## config.mk

```make
export PLATFORM = ihp-sg13g2
export DESIGN_NAME = dma_reg_resp
export DESIGN_NICKNAME = d
export VERILOG_FILES = /design/src/rtl/dma_reg_pkg.sv /design/src/rtl/dma_xfer_engine.sv /design/src/rtl/dma_reg_resp.sv
export SDC_FILE = /design/constraint.sdc
export NUM_CORES = 1
export LEC_CHECK = 0
export BUFFER_PORTS_ARGS = -buffer_cell sg13g2_buf_2
export CORE_MARGIN = 20
export CORE_UTILIZATION = 54
export CTS_BUF_LIST = sg13g2_buf_2 sg13g2_buf_4 sg13g2_buf_8
export DETAILED_ROUTE_END_ITERATION = 16
export PLACE_DENSITY = 0.79
export SLEW_MARGIN = 20
export SYNTH_ARGS = -nofsm -noshare
export SYNTH_HDL_FRONTEND = slang
export SYNTH_SLANG_ARGS = --single-unit
export TNS_END_PERCENT = 50
```

## constraint.sdc

```tcl
create_clock -name clk -period 1.5 [get_ports clk]
set_clock_uncertainty 0.2 [all_clocks]
set_input_delay 0.075 -clock clk [delete_from_list [all_inputs] [get_ports clk]]
set_output_delay 0.075 -clock clk [all_outputs]
set_load 0.01 [all_outputs]
```

## src/rtl/dma_reg_pkg.sv

```systemverilog
// Shared register map, field positions, count width and engine state encoding for the DMA register block.
// Pure definitions: no latency, no flow control.
package dma_reg_pkg;
  localparam int CNT_W = 16;

  localparam logic [7:0] ADDR_CTRL   = 8'h00;
  localparam logic [7:0] ADDR_IO     = 8'h04;
  localparam logic [7:0] ADDR_MEM    = 8'h08;
  localparam logic [7:0] ADDR_STATUS = 8'h0C;
  localparam logic [7:0] ADDR_XFER   = 8'h10;
  localparam logic [7:0] ADDR_INTR   = 8'h14;
  localparam logic [7:0] ADDR_ERR    = 8'h18;

  localparam int CTRL_START    = 0;
  localparam int CTRL_WCNT_LSB = 1;
  localparam int CTRL_IO_MEM   = 17;
  localparam int STAT_BUSY     = 0;
  localparam int STAT_DONE     = 1;
  localparam int STAT_REM_LSB  = 16;
  localparam int INTR_DONE     = 0;
  localparam int INTR_MASK     = 16;
  localparam int ERR_ADDR      = 0;
  localparam int ERR_ZERO      = 1;
  localparam int ERR_BUSY      = 2;

  typedef enum logic [1:0] {
    ST_IDLE = 2'd0,
    ST_RUN  = 2'd1,
    ST_DONE = 2'd2
  } eng_state_t;
endpackage

```

## src/rtl/dma_xfer_engine.sv

```systemverilog
// Transfer engine: IDLE -> RUN for count cycles -> one DONE cycle, plus completed-transfer counter.
// Start takes effect on the write edge; starts outside IDLE or with zero count are dropped and flagged.
module dma_xfer_engine
  import dma_reg_pkg::*;
(
  input  logic             clk,
  input  logic             rst_n,
  input  logic             start,
  input  logic [CNT_W-1:0] count,
  output logic             busy,
  output logic             done_evt,
  output logic             err_zero,
  output logic             err_busy,
  output logic [CNT_W-1:0] remaining,
  output logic [31:0]      xfer_cnt
);
  eng_state_t state, state_nxt;
  logic       go;

  always_comb begin
    state_nxt = state;
    go        = 1'b0;
    case (state)
      ST_IDLE: if (start && count != '0) begin
        go        = 1'b1;
        state_nxt = ST_RUN;
      end
      ST_RUN:  if (remaining == CNT_W'(1)) state_nxt = ST_DONE;
      ST_DONE: state_nxt = ST_IDLE;
      default: state_nxt = ST_IDLE;
    endcase
  end

  assign busy     = (state == ST_RUN);
  assign done_evt = (state == ST_DONE);
  // Both flags may fire together for a zero-count start while busy.
  assign err_zero = start && (count == '0);
  assign err_busy = start && (state != ST_IDLE);

  always_ff @(posedge clk) begin
    if (!rst_n) begin
      state     <= ST_IDLE;
      remaining <= '0;
      xfer_cnt  <= '0;
    end else begin
      state <= state_nxt;
      if (go) remaining <= count;
      else if (busy) remaining <= remaining - CNT_W'(1);
      if (done_evt) xfer_cnt <= xfer_cnt + 32'd1;
    end
  end
endmodule

```

## src/rtl/dma_reg_resp.sv

```systemverilog
// DMA register responder: decode, registered rdata (1 cycle after rd_en, held otherwise), level irq.
// No backpressure; ERR register and its detection exist only when DMA_REG_ERR_EN is defined.
module dma_reg_resp
  import dma_reg_pkg::*;
(
  input  logic        clk,
  input  logic        rst_n,
  input  logic        wr_en,
  input  logic        rd_en,
  input  logic [31:0] addr,
  input  logic [31:0] wdata,
  output logic [31:0] rdata,
  output logic        irq,
  output logic        busy
);
  logic [CNT_W-1:0] w_count;
  logic             io_mem;
  logic [31:0]      io_addr, mem_addr;
  logic             done_st, done_mask;
  logic             done_evt, eng_err_zero, eng_err_busy;
  logic [CNT_W-1:0] remaining;
  logic [31:0]      xfer_cnt;
  logic             in_page, mapped;
  logic [31:0]      rd_val;
  logic             wr_ok;
`ifdef DMA_REG_ERR_EN
  logic [2:0]       err, err_set, err_clr;
`endif

  assign in_page = (addr[31:8] == '0) && (addr[1:0] == 2'b00);
  assign wr_ok   = wr_en && mapped;

  always_comb begin
    mapped = 1'b0;
    rd_val = '0;
    if (in_page) begin
      case (addr[7:0])
        ADDR_CTRL: begin
          mapped = 1'b1;
          rd_val[CTRL_WCNT_LSB +: CNT_W] = w_count;
          rd_val[CTRL_IO_MEM]            = io_mem;
        end
        ADDR_IO:  begin mapped = 1'b1; rd_val = io_addr;  end
        ADDR_MEM: begin mapped = 1'b1; rd_val = mem_addr; end
        ADDR_STATUS: begin
          mapped = 1'b1;
          rd_val[STAT_BUSY]             = busy;
          rd_val[STAT_DONE]             = done_st;
          rd_val[STAT_REM_LSB +: CNT_W] = remaining;
        end
        ADDR_XFER: begin mapped = 1'b1; rd_val = xfer_cnt; end
        ADDR_INTR: begin
          mapped = 1'b1;
          rd_val[INTR_DONE] = done_st;
          rd_val[INTR_MASK] = done_mask;
        end
`ifdef DMA_REG_ERR_EN
        ADDR_ERR: begin mapped = 1'b1; rd_val[2:0] = err; end
`endif
        default: ;
      endcase
    end
  end

  dma_xfer_engine u_engine (
    .clk       (clk),
    .rst_n     (rst_n),
    .start     (wr_ok && addr[7:0] == ADDR_CTRL && wdata[CTRL_START]),
    .count     (wdata[CTRL_WCNT_LSB +: CNT_W]),
    .busy      (busy),
    .done_evt  (done_evt),
    .err_zero  (eng_err_zero),
    .err_busy  (eng_err_busy),
    .remaining (remaining),
    .xfer_cnt  (xfer_cnt)
  );

  always_ff @(posedge clk) begin
    if (!rst_n) begin
      w_count   <= '0;
      io_mem    <= 1'b0;
      io_addr   <= '0;
      mem_addr  <= '0;
      done_st   <= 1'b0;
      done_mask <= 1'b0;
      rdata     <= '0;
    end else begin
      // rdata samples pre-write state, so a same-address read+write returns the old value.
      if (rd_en) rdata <= rd_val;
      if (wr_ok && addr[7:0] == ADDR_CTRL) begin
        w_count <= wdata[CTRL_WCNT_LSB +: CNT_W];
        io_mem  <= wdata[CTRL_IO_MEM];
      end
      if (wr_ok && addr[7:0] == ADDR_IO)   io_addr  <= wdata;
      if (wr_ok && addr[7:0] == ADDR_MEM)  mem_addr <= wdata;
      if (wr_ok && addr[7:0] == ADDR_INTR) done_mask <= wdata[INTR_MASK];
      done_st <= (done_st & ~(wr_ok && addr[7:0] == ADDR_INTR && wdata[INTR_DONE])) | done_evt;
    end
  end

  assign irq = done_st & done_mask;

`ifdef DMA_REG_ERR_EN
  always_comb begin
    err_set           = '0;
    err_set[ERR_ADDR] = (wr_en || rd_en) && !mapped;
    err_set[ERR_ZERO] = eng_err_zero;
    err_set[ERR_BUSY] = eng_err_busy;
  end
  assign err_clr = (wr_ok && addr[7:0] == ADDR_ERR) ? wdata[2:0] : 3'b000;

  always_ff @(posedge clk) begin
    if (!rst_n) err <= '0;
    else        err <= (err & ~err_clr) | err_set;
  end
`else
  logic unused_err;
  assign unused_err = eng_err_zero ^ eng_err_busy;
`endif
endmodule

```

# ---- After elaboration in Yosys (flattened, before gate mapping)
# Index checks and enable logic that the tools add are counted.
dict set report totals {
  inputBits 68
  memories 0
  romBits 0
  latch_bits 0
  ramBits 0
  ff_bits 165
}
dict set report classes {
  n_eq_ne 10
  n_reduce_logical 17
  order_cmp 0
  add_sub_neg 2
  muxes 16
  multipliers 0
  shifts 0
  n_bitwise 4
  div_mod_pow 0
}
# operator count
set op_table {}
lappend op_table {{$pmux 14 s4} 2}
lappend op_table {{$add 32x1->32 const B} 1}
lappend op_table {{$mux 16} 2}
lappend op_table {{$mux 32} 1}
lappend op_table {{$logic_not 24->1} 1}
lappend op_table {{$eq 16x1->1 const B} 1}
lappend op_table {{$eq 8x4->1 const B} 2}
lappend op_table {{$eq 8x5->1 const B} 2}
lappend op_table {{$reduce_bool 16->1} 1}
lappend op_table {{$sub 16x1->16 const B} 1}
lappend op_table {{$pmux 1 s5} 3}
lappend op_table {{$logic_and 1x1->1} 9}
lappend op_table {{$eq 8x3->1 const B} 1}
lappend op_table {{$logic_not 8->1} 1}
lappend op_table {{$pmux 1 s6} 1}
lappend op_table {{$reduce_or 6->1} 1}
lappend op_table {{$logic_not 2->1} 2}
lappend op_table {{$mux 1} 4}
lappend op_table {{$mux 2} 2}
lappend op_table {{$ne 2x1->1 const B} 2}
lappend op_table {{$pmux 2 s2} 1}
lappend op_table {{$and 1x1->1} 2}
lappend op_table {{$eq 2x1->1 const B} 1}
lappend op_table {{$eq 2x2->1 const B} 1}
lappend op_table {{other kinds (4)} 4}

# ---- Longest topological paths before layout
# Gate-level depths: netlist of the first run.
dict set report depth {
  depth_word 11
  depth_mapped 9
  ltp_nobuf 7
}

# ---- By module
# A second synthesis of the first run with hierarchy kept.
dict set report unflattened {
  hier_cells 824
  area_unflattened_um2 15429.1
}
# module cells_each n_inst seq_area_each_um2 area_each_um2
set modules_own_cells {}
lappend modules_own_cells {dma_reg_resp 541 1 5633.7 10641.0}
lappend modules_own_cells {dma_xfer_engine 283 1 2449.4 4788.1}

# ---- Worst setup path before layout of the first run
# OpenSTA, ideal clock, no wires.
dict set report synth_path {
  kind {reg2reg}
  startpoint {reg u_engine.xfer_cnt[9]}
  endpoint {reg u_engine.xfer_cnt[26]}
  synth_period_minus_slack_ns 1.452
  path_slack_ns 0.048
  arrival_ns 1.129
  path_buffers 2
  stages_incl_launch_ff 9
  setup_time_ns 0.122
  path_cell_list {dfrbpq_1 buf_8 and4_1 nand4_1 nor3_2 buf_4 nand4_1 xor2_1 nor2_1}
}
dict set report synth_via {
  elab_chain_len 1
}
# item line_no
set synth_lines {}
lappend synth_lines {{start, declared} dma_xfer_engine.sv:15} ;# output logic [31:0] xfer_cnt
lappend synth_lines {{start signal, assigned} dma_xfer_engine.sv:49} ;# if (done_evt) xfer_cnt <= xfer_cnt + 32'd1;
lappend synth_lines {{$add 32x1->32} dma_xfer_engine.sv:49}
# Every way passes these cells.
# A chain may end at the register's enable or synchronous reset.

# ---- Final worst setup path of the first run
dict set report layout_path {
  startpoint {reg u_engine.xfer_cnt[11]}
  endpoint {reg u_engine.xfer_cnt[28]}
}
# Same word-level chain as after synthesis.

==> results of run 1 <==
==> Yosys cell counts <==
library cell	count
or2_1	3
nand3b_1	2
nor3_2	1
nand4_1	14
a22oi_1	37
nor2_2	1
a221oi_1	18
dfrbpq_1	165
nor2b_1	1
buf_2	10
xor2_1	16
and3_1	7
buf_1	39
and2_1	26
buf_8	1
tiehi	1
o21ai_1	102
nand3_1	87
nand2_1	84
nor2b_2	1
nor2_1	48
inv_1	30
nor4_2	4
inv_4	1
a21oi_1	56
mux2_1	11
buf_4	21
nor4_1	10
xnor2_1	22
or3_1	3
a21o_1	3
nor3_1	11
and4_1	6
nand2b_1	46
==> logic make-up after synthesis <==
group                  count (synthesis)  share of synthesized area, %
other                                  1                        0.0483
XOR/XNOR                              38                          3.67
flip-flops                           165                          53.8
buffers and inverters                102                          5.84
multiplexers                          11                          1.33
AO/OA/AOI/OAI                        216                          14.2
AND/OR/NAND/NOR                      355                          21.1
==> worst paths after layout <==
kind	start	endpoint	slack (ns)	depth (start not counted)
worst min register to register	rdata[12]	rdata[12]	0.08	2
worst min-delay path	addr[24]	done_mask	-0.02	7
worst max register to register	u_engine.xfer_cnt[11]	u_engine.xfer_cnt[28]	-0.04	9
worst max-delay path	u_engine.xfer_cnt[11]	u_engine.xfer_cnt[28]	-0.04	9
==> worst max-delay path: stages (launching register included) <==
cell and delay (ns):
dfrbpq_1 0.18, and4_1 0.19, nand4_1 0.12, buf_2 0.11, nor3_2 0.14, buf_8 0.13
buf_8 0.07, nand3_1 0.09, xor2_1 0.13, nor2_1 0.06
==> where the power goes <==
| group | internal, mW | switching [mW] | total, mW |
|---|---|---|---|
| Sequential | 5.96 | 0.0000000000571 | 5.96 |
| Combinational | 0.144 | 0.204 | 0.348 |
| Clock | 2.40 | 1.34 | 3.74 |
| Total | 8.50 | 1.54 | 10.0 |
==> state kept, by name, indices dropped and copies added, names as in the netlist <==
name                flops
io_mem                  1
w_count                16
u_engine.remaining     16
done_mask               1
u_engine.xfer_cnt      32
u_engine.state          2
done_st                 1
mem_addr               32
io_addr                32
rdata                  32
==> layer usage <==
layer / track usage, % / part of all wire [%] / wire [µm]
Metal5: 0 / 0.19 / 66
Metal4: 0.210 / 4.9 / 1710
Metal3: 16.5 / 42 / 14800
Metal2: 28.6 / 53 / 18500
==> final cells by class <==
| type | instances | area [µm²] |
|---|---|---|
| Multi-Input combinational cell | 620 | 6110 |
| Inverter | 31 | 174 |
| Clock inverter | 5 | 27.2 |
| Clock buffer | 49 | 1160 |
| Sequential cell | 165 | 8080 |
| Tie cell | 165 | 1200 |
| Timing Repair Buffer | 306 | 3260 |
| Fill cell | 1168 | 7070 |
==> metrics by stage <==
step	area [µm²]	hold WS [ns]
after floorplan	16200	-0.0192
after global placement	17900	0.0719
after detailed placement	17900	0.0765
after CTS	19900	-0.0321
after global routing	20000	-0.0133
final	20000	-0.0193
==> what timing repair did <==
| action | 4_1_cts | 5_1_grt |
|---|---|---|
| pin swaps | 3 | 8 |
| setup buffers | 2 | 7 |
| setup endpoints to repair | 12 | 69 |
| hold endpoints to repair | 112 | 1 |
| gates resized for setup | 6 | 13 |
| cloned | 0 | 0 |
==> run metrics, run 1 <==
die area between 40000 and 50000 µm²; GRT Resource Usage Total a little over a tenth; Horiz. Die Dim between 200 and 250 µm; max-fanout violation count 1; largest net degree at the start of global routing 17; area fraction of the dominant cell type after synthesis 53.8%; vias in the first global route roughly 7800; Critical Path Start Type flip-flop; Tap Cells 0; Starting Density 55.5%; final hold slack -0.0193 ns; Sink Count between 150 and 200; Crit path arrival time 1.52 ns; Slew @ Worst Pin 0.300 ns; GPL Wtd Cong 0.504; Slew Limit Headroom around nine tenths; Max Root-Sink Buffers 3; Yosys warning count 1; worst setup margin -0.0374 ns; layout cell share with drive strength beyond 1 16.4%; Yosys top cell by area dfrbpq_1; Overflow after GRT 0; Antenna diodes 0; TritonCTS clock tree built; num ports slightly above 100; Seq/Total Area, Yosys 53.8%; most frequent cells in the layout tiehi, dfrbpq_1, buf_2; Vias/cell 5.88; Root Buffer buf_8; final setup violation count 6; total power 10.0 mW; Total Wirelength between 30000 and 40000 µm; First-pass DRT Iterations 7; synth top area cells dfrbpq_1, o21ai_1, nand3_1; WS Path Type reg -> reg; Period minus WS final 1.54 ns; Max Slew Vio Count 0; final core utilization 73.9%; CTS Hold Bufs 43; Synth Cell Area between 15000 and 20000 µm²; CTS clk-pin slew, worst paths 0.03 ns; Initial DRC Count 590; commonest non-fill, non-tap cell in the layout tiehi; row count 43; HPWL after detailed placement about 26000 µm; antenna viol nets, final 0; Syn Inst Count 888; synthesized area per cell between 15 and 20 µm²; Achievable Freq 650 MHz; core region area 27100 µm²; pre-CTS setup slack -0.0703 ns; via count slightly below 8000; initial antenna violation count 0; drc violations 0; # nets final 1406; power per cell area 502 nW/µm²; first-pass GRT wire length 53500 µm; Critical Path End Type flip-flop; WL per Instance roughly 26 µm; Setup TNS Final -0.108 ns; Port Buffers 101; max-cap viol count 0; worst hold path type in -> reg; htree depth 5; #FFs+latches synth 165; Leak about 600 nW; die height 207 µm; total CTS buffers 49; dpl cells 1236; fin crit share 102%; Worst EP required 1.48 ns; outcome complete, but fails checks; failing checks negative hold slack, max-fanout violations, negative setup slack; peak supply drop between 10 and 15 mV; Fin. Hold Viols 1; crit-path max FO 8; setup repair after global routing missed its margin true; P&R area growth vs syn 33.2%; post-synth cell types 34; Non-Filler Instances 1341; latest clock arrival within the worst-skew pair 0.31 ns
(Power assumes the default switching activity.)
==> run 2, diff against run 1 <==
--- a/config.mk
+++ b/config.mk
@@ -11,6 +11,7 @@
 export CTS_BUF_LIST = sg13g2_buf_2 sg13g2_buf_4 sg13g2_buf_8
 export DETAILED_ROUTE_END_ITERATION = 16
 export PLACE_DENSITY = 0.79
+export SKIP_LAST_GASP = 1
 export SLEW_MARGIN = 20
 export SYNTH_ARGS = -nofsm -noshare
 export SYNTH_HDL_FRONTEND = slang
==> run 2 against run 1 <==
Compared with the run above:
- power is essentially flat
- sequential power is essentially flat
- the run still ends with negative hold slack, max-fanout violations, negative setup slack unresolved
- critical path type unchanged
- non-clock buffer count is the same
- largest power group unchanged
- sequential share of layout area is essentially flat
- utilization is essentially flat
==> run metrics, run 2 (synthesized netlist as in run 1, its figures left out) <==
initial antenna violation count 0; Reg power frac between 50 and 60%; Non-Filler Instances 1341; max-cap viol count 0; HPWL after detailed placement approximately 26000 µm; final setup violation count 5; layout cell share with drive strength beyond 1 16.3%; max-fanout violation count 1; via count 7915; peak supply drop 12.3 mV; Setup TNS Final -0.0893 ns; dpl cells 1236; WS Path Type reg -> reg; Int Pwr 8.50 mW; Worst EP required 1.48 ns; largest net degree at the start of global routing 17; crit-path max FO 8; core region area 27100 µm²; Crit path arrival time 1.51 ns; r2r startpoint u_engine.xfer_cnt[11]; Critical Path End Type flip-flop; P&R area growth vs syn 33.2%; Period minus WS final 1.53 ns; First-pass DRT Iterations 5; Sink Count 165; Hold Crit Start addr[24]; area occupied by multi-input gates between 6000 and 7000 µm²; worst hold path type in -> reg; worst setup margin -0.0303 ns; first-pass GRT wire length around 54000 µm; fin crit share 102%; pre-CTS setup slack -0.0703 ns; Worst Hold Depth 7; failing checks negative hold slack, max-fanout violations, negative setup slack; Min-Delay Endpoint done_mask; Leak a little under 600 nW; Slew Limit Headroom 88.1%; die height 207 µm; Reg2Reg Depth 9; power per cell area 502 nW/µm²; Critical R2R Capture u_engine.xfer_cnt[28]; Critical Path Start Type flip-flop; total CTS buffers 49; die area roughly 43000 µm²; # nets final about 1400; Antenna diodes 0; row count 43; antenna viol nets, final 0; Horiz. Die Dim 207 µm; commonest non-fill, non-tap cell in the layout tiehi; Port Buffers 101; # fillers 1170; final core utilization 73.9%; drc violations 0; Switching Share 15.3%; Total Wirelength 35100 µm; Slew @ Worst Pin ~0.3 ns; CTS Hold Bufs 43; GRT Resource Usage Total 11.0%; clock power share between 30% and 40%; Reg2Reg Setup Slack -0.03 ns; htree depth 5; final hold slack -0.0224 ns; GPL Wtd Cong 0.504; Root Buffer buf_8; Max Root-Sink Buffers 3; combinational power share 3.5%; net switching power 1.54 mW; Vias/cell 5.90; Starting Density 55.5%; WL per Instance about 26 µm; Fin. Hold Viols 1; Initial DRC Count 588; num ports 102; TritonCTS clock tree built; CTS clk-pin slew, worst paths 0.03 ns; most frequent cells in the layout tiehi, dfrbpq_1, buf_2; latest clock arrival within the worst-skew pair roughly 0.31 ns; Max Slew Vio Count 0; Achievable Freq ~650 MHz; vias in the first global route 7809; outcome complete, but fails checks; Overflow after GRT 0; Tap Cells 0; setup repair after global routing missed its margin true; register area around 8000 µm²
## run 2: cell types whose count changed in the layout (fill, tap and decap cells not counted)
cell    change
buf_1       +1
nor3_1      +1
nor3_2      -1
buf_2       -1
## run 2: power by group through the flow
stage	sequential (mW)	combinational [mW]	clock (mW)
after global routing	5.96	0.381	3.94
after detailed placement	6.01	0.264	0
after CTS	5.96	0.331	3.74
final	5.96	0.348	3.73
after floorplan	6.01	0.125	0
after global placement	6.01	0.260	0
## run 2: worst max-delay path, cell delays in order, from the launching register on
cell and delay, ns:
dfrbpq_1 0.18, and4_1 0.19, nand4_1 0.12, buf_2 0.11
nor3_2 0.14, buf_8 0.13, buf_8 0.07, nand3_1 0.09
xor2_1 0.12, nor2_1 0.06
## run 2: layer usage
metal	wire length [µm]	track usage [%]	vias up
Metal5	92	0	-
Metal4	1770	0.210	8
Metal3	14900	16.5	293
Metal2	18300	28.6	3621
Metal1	-	-	3993
## run 2: worst max path at each step
| stage | startpoint | endpoint | slack (ns) |
|---|---|---|---|
| after detailed placement | u_engine.xfer_cnt[17] | u_engine.xfer_cnt[28] | -0.07 |
| after floorplan | u_engine.xfer_cnt[9] | u_engine.xfer_cnt[26] | 0.05 |
| final | u_engine.xfer_cnt[11] | u_engine.xfer_cnt[28] | -0.03 |
| after global routing | u_engine.xfer_cnt[11] | u_engine.xfer_cnt[22] | -0.15 |
| after CTS | u_engine.xfer_cnt[9] | u_engine.xfer_cnt[24] | -0.03 |
| after global placement | addr[0] | u_engine.remaining[7] | -0.06 |
## run 2: timing repair
action | 4_1_cts | 5_1_grt
setup endpoints to repair | 12 | 70
setup buffers | 2 | 7
endpoints found under the hold margin | 112 | 1
pin swaps | 3 | 8
gates resized for setup | 5 | 12
## run 2: through the flow
stage,hold WS [ns],cell area (µm²),total power [mW]
after floorplan,-0.0192,16200,6.14
after global placement,0.0719,17900,6.27
after detailed placement,0.0765,17900,6.27
after CTS,-0.0321,19900,10.0
after global routing,-0.0133,20000,10.3
final,-0.0224,20000,10.0
## run 2: area by class of cell
class	instances	area share, %
clock inverter	5	0.136
sequential	165	40.4
clock buffer	49	5.78
tie	165	5.99
timing repair buffer	306	16.3
inverter	31	0.871
multi-input combinational	620	30.5
==> run 3, diff against run 2 <==
--- a/config.mk
+++ b/config.mk
@@ -6,11 +6,12 @@
 export NUM_CORES = 1
 export LEC_CHECK = 0
 export BUFFER_PORTS_ARGS = -buffer_cell sg13g2_buf_2
+export CORE_ASPECT_RATIO = 0.6
 export CORE_MARGIN = 20
-export CORE_UTILIZATION = 54
+export CORE_UTILIZATION = 59
 export CTS_BUF_LIST = sg13g2_buf_2 sg13g2_buf_4 sg13g2_buf_8
 export DETAILED_ROUTE_END_ITERATION = 16
-export PLACE_DENSITY = 0.79
+export PLACE_DENSITY = 0.82
 export SKIP_LAST_GASP = 1
 export SLEW_MARGIN = 20
 export SYNTH_ARGS = -nofsm -noshare
==> constraint.sdc (replaced) <==
create_clock -name clk -period 1.7 [get_ports clk]
set_clock_uncertainty 0.2 [all_clocks]
set_input_delay 0.255 -clock clk [delete_from_list [all_inputs] [get_ports clk]]
set_output_delay 0.255 -clock clk [all_outputs]
set_load 0.01 [all_outputs]
==> run 3 against run 2 <==
Compared with the run above:
- the run ends with max-fanout violations unresolved
- register-to-register slack better by 0.07 ns
- global-route usage up 1.2 points
- cell area fell by 2.6%
- setup slack improved by 0.072 ns
- highest routed layer unchanged
- sequential power fell by 12%
- critical endpoint is now u_engine.xfer_cnt[26]
- critical path depth is the same
- sequential cell count did not move
- non-clock buffer count fell by 49
==> run metrics, run 3 (synthesized netlist as in run 1, its figures left out) <==
final hold slack approximately 0.012 ns; register area 8080 µm²; total power 8.86 mW; GPL Wtd Cong 0.603; Fin. Hold Viols 0; power per cell area between 400 and 500 nW/µm²; CTS clk-pin slew, worst paths 0.03 ns; Vias/cell about 5.9; Root Buffer buf_8; Horiz. Die Dim 246 µm; P&R area growth vs syn 29.7%; Starting Density between 60 and 70%; Overflow after GRT 0; GRT Resource Usage Total 12.2%; peak supply drop 15.9 mV; drc violations 0; failing checks max-fanout violations; worst setup margin 0.0412 ns; critical path's largest stage delay 0.24 ns; delay-heaviest family, CP simple AND/OR/NAND/NOR gates; final setup violation count 0; chain of cells forming the critical path and4_1 > nand4_1 > buf_2 > nor3_2 > buf_8 > buf_8 > nand4_1 > xor2_1 > nor2_1; WL per Instance ~28 µm; # fillers 944; WS Path Type reg -> reg; initial antenna violation count 0; Leak 423 nW; row count 31; Slew @ Worst Pin about 0.43 ns; first-pass GRT wire length between 50000 and 60000 µm; First-pass DRT Iterations 5; vias in the first global route around 8000; total CTS buffers 49; area occupied by multi-input gates 6050 µm²; Critical Path End Type flip-flop; most frequent cells in the layout dfrbpq_1, tiehi, buf_2; antenna viol nets, final 0; fin area 19500 µm²; # nets final roughly 1400; Reg2Reg Setup Slack 0.04 ns; via count around 7700; Achievable Freq about 600 MHz; dpl cell area 17800 µm²; core region area 24100 µm²; crit-path max FO 7; Critical Path Start Type flip-flop; outcome complete, but fails checks; Tap Cells 0; worst hold path type in -> reg; final core utilization 80.9%; HPWL after detailed placement 27900 µm; max-cap viol count 0; Sink Count 165; htree depth 5; fin crit share between 90% and 100%; setup repair after global routing missed its margin false; Port Buffers 101; Worst EP required around 1.7 ns; TritonCTS clock tree built; die area 40200 µm²; largest net degree at the start of global routing 17; layout cell share with drive strength beyond 1 between 15 and 20%; pre-CTS setup slack -0.130 ns; Max Root-Sink Buffers 3; Critical-path top delay cell dfrbpq_1; Total Wirelength 36700 µm; num ports around 100; Initial DRC Count 547; max-fanout violation count 1; Period minus WS final 1.66 ns; Slew Limit Headroom between 80% and 90%; Max Slew Vio Count 0; CP Buf/Inv Count 3; Antenna diodes 0; latest clock arrival within the worst-skew pair 0.30 ns; die height ~160 µm; Crit path arrival time between 1.5 and 2 ns
==> run 3: cell count changes in the layout (fill, tap and decap cells not counted), sizes merged <==
cell,change
buf,-38
dlygate4sd3,-11
==> run 3: timing repair <==
| action | in CTS | in global routing |
|---|---|---|
| endpoints found under the setup margin | 0 | 4 |
| hold endpoints to repair | 61 | 0 |
| setup buffers | 0 | 1 |
| resized for setup | 0 | 1 |
| hold buffers | 32 | 0 |
==> run 3: final cells by class <==
class	instances	share of cell area (%)
sequential	165	41.5
clock buffer	49	5.94
multi-input combinational	620	31.1
tie	165	6.15
clock inverter	5	0.140
timing repair buffer	257	14.3
inverter	31	0.895
==> run 3: stage by stage <==
step / TNS (ns) / instances
after global routing: 0 / 1292
after CTS: 0 / 1291
after detailed placement: -0.865 / 1205
after floorplan: 0 / 1052
after global placement: -0.753 / 1205
final: 0 / 1292
==> run 3: tightest hold or removal path: stages <==
cell and delay, ns:
buf_2 0.12, nand3_1 0.06, o21ai_1 0.04
==> run 3: per-layer routing <==
metal / up-vias / track usage [%] / wire length [µm] / share of wire, %
Metal1: 3883 / - / - / -
Metal2: 3453 / 26.3 / 16200 / 44
Metal3: 312 / 22.4 / 18700 / 51
Metal4: 12 / 0.179 / 1640 / 4.5
Metal5: - / 0.119 / 204 / 0.56
==> run 3: worst paths after layout <==
kind | from | end | depth (start not counted)
setup / recovery | u_engine.xfer_cnt[15] | u_engine.xfer_cnt[26] | 9
setup reg to reg | u_engine.xfer_cnt[15] | u_engine.xfer_cnt[26] | 9
hold / removal | rst_n | io_addr[17] | 3
hold reg to reg | rdata[11] | rdata[11] | 2
==> run 3: power by group <==
part	switching (mW)	internal, mW
sequential	0.0000000000539	5.26
clock	1.19	2.12
combinational	0.179	0.113
total	1.37	7.49
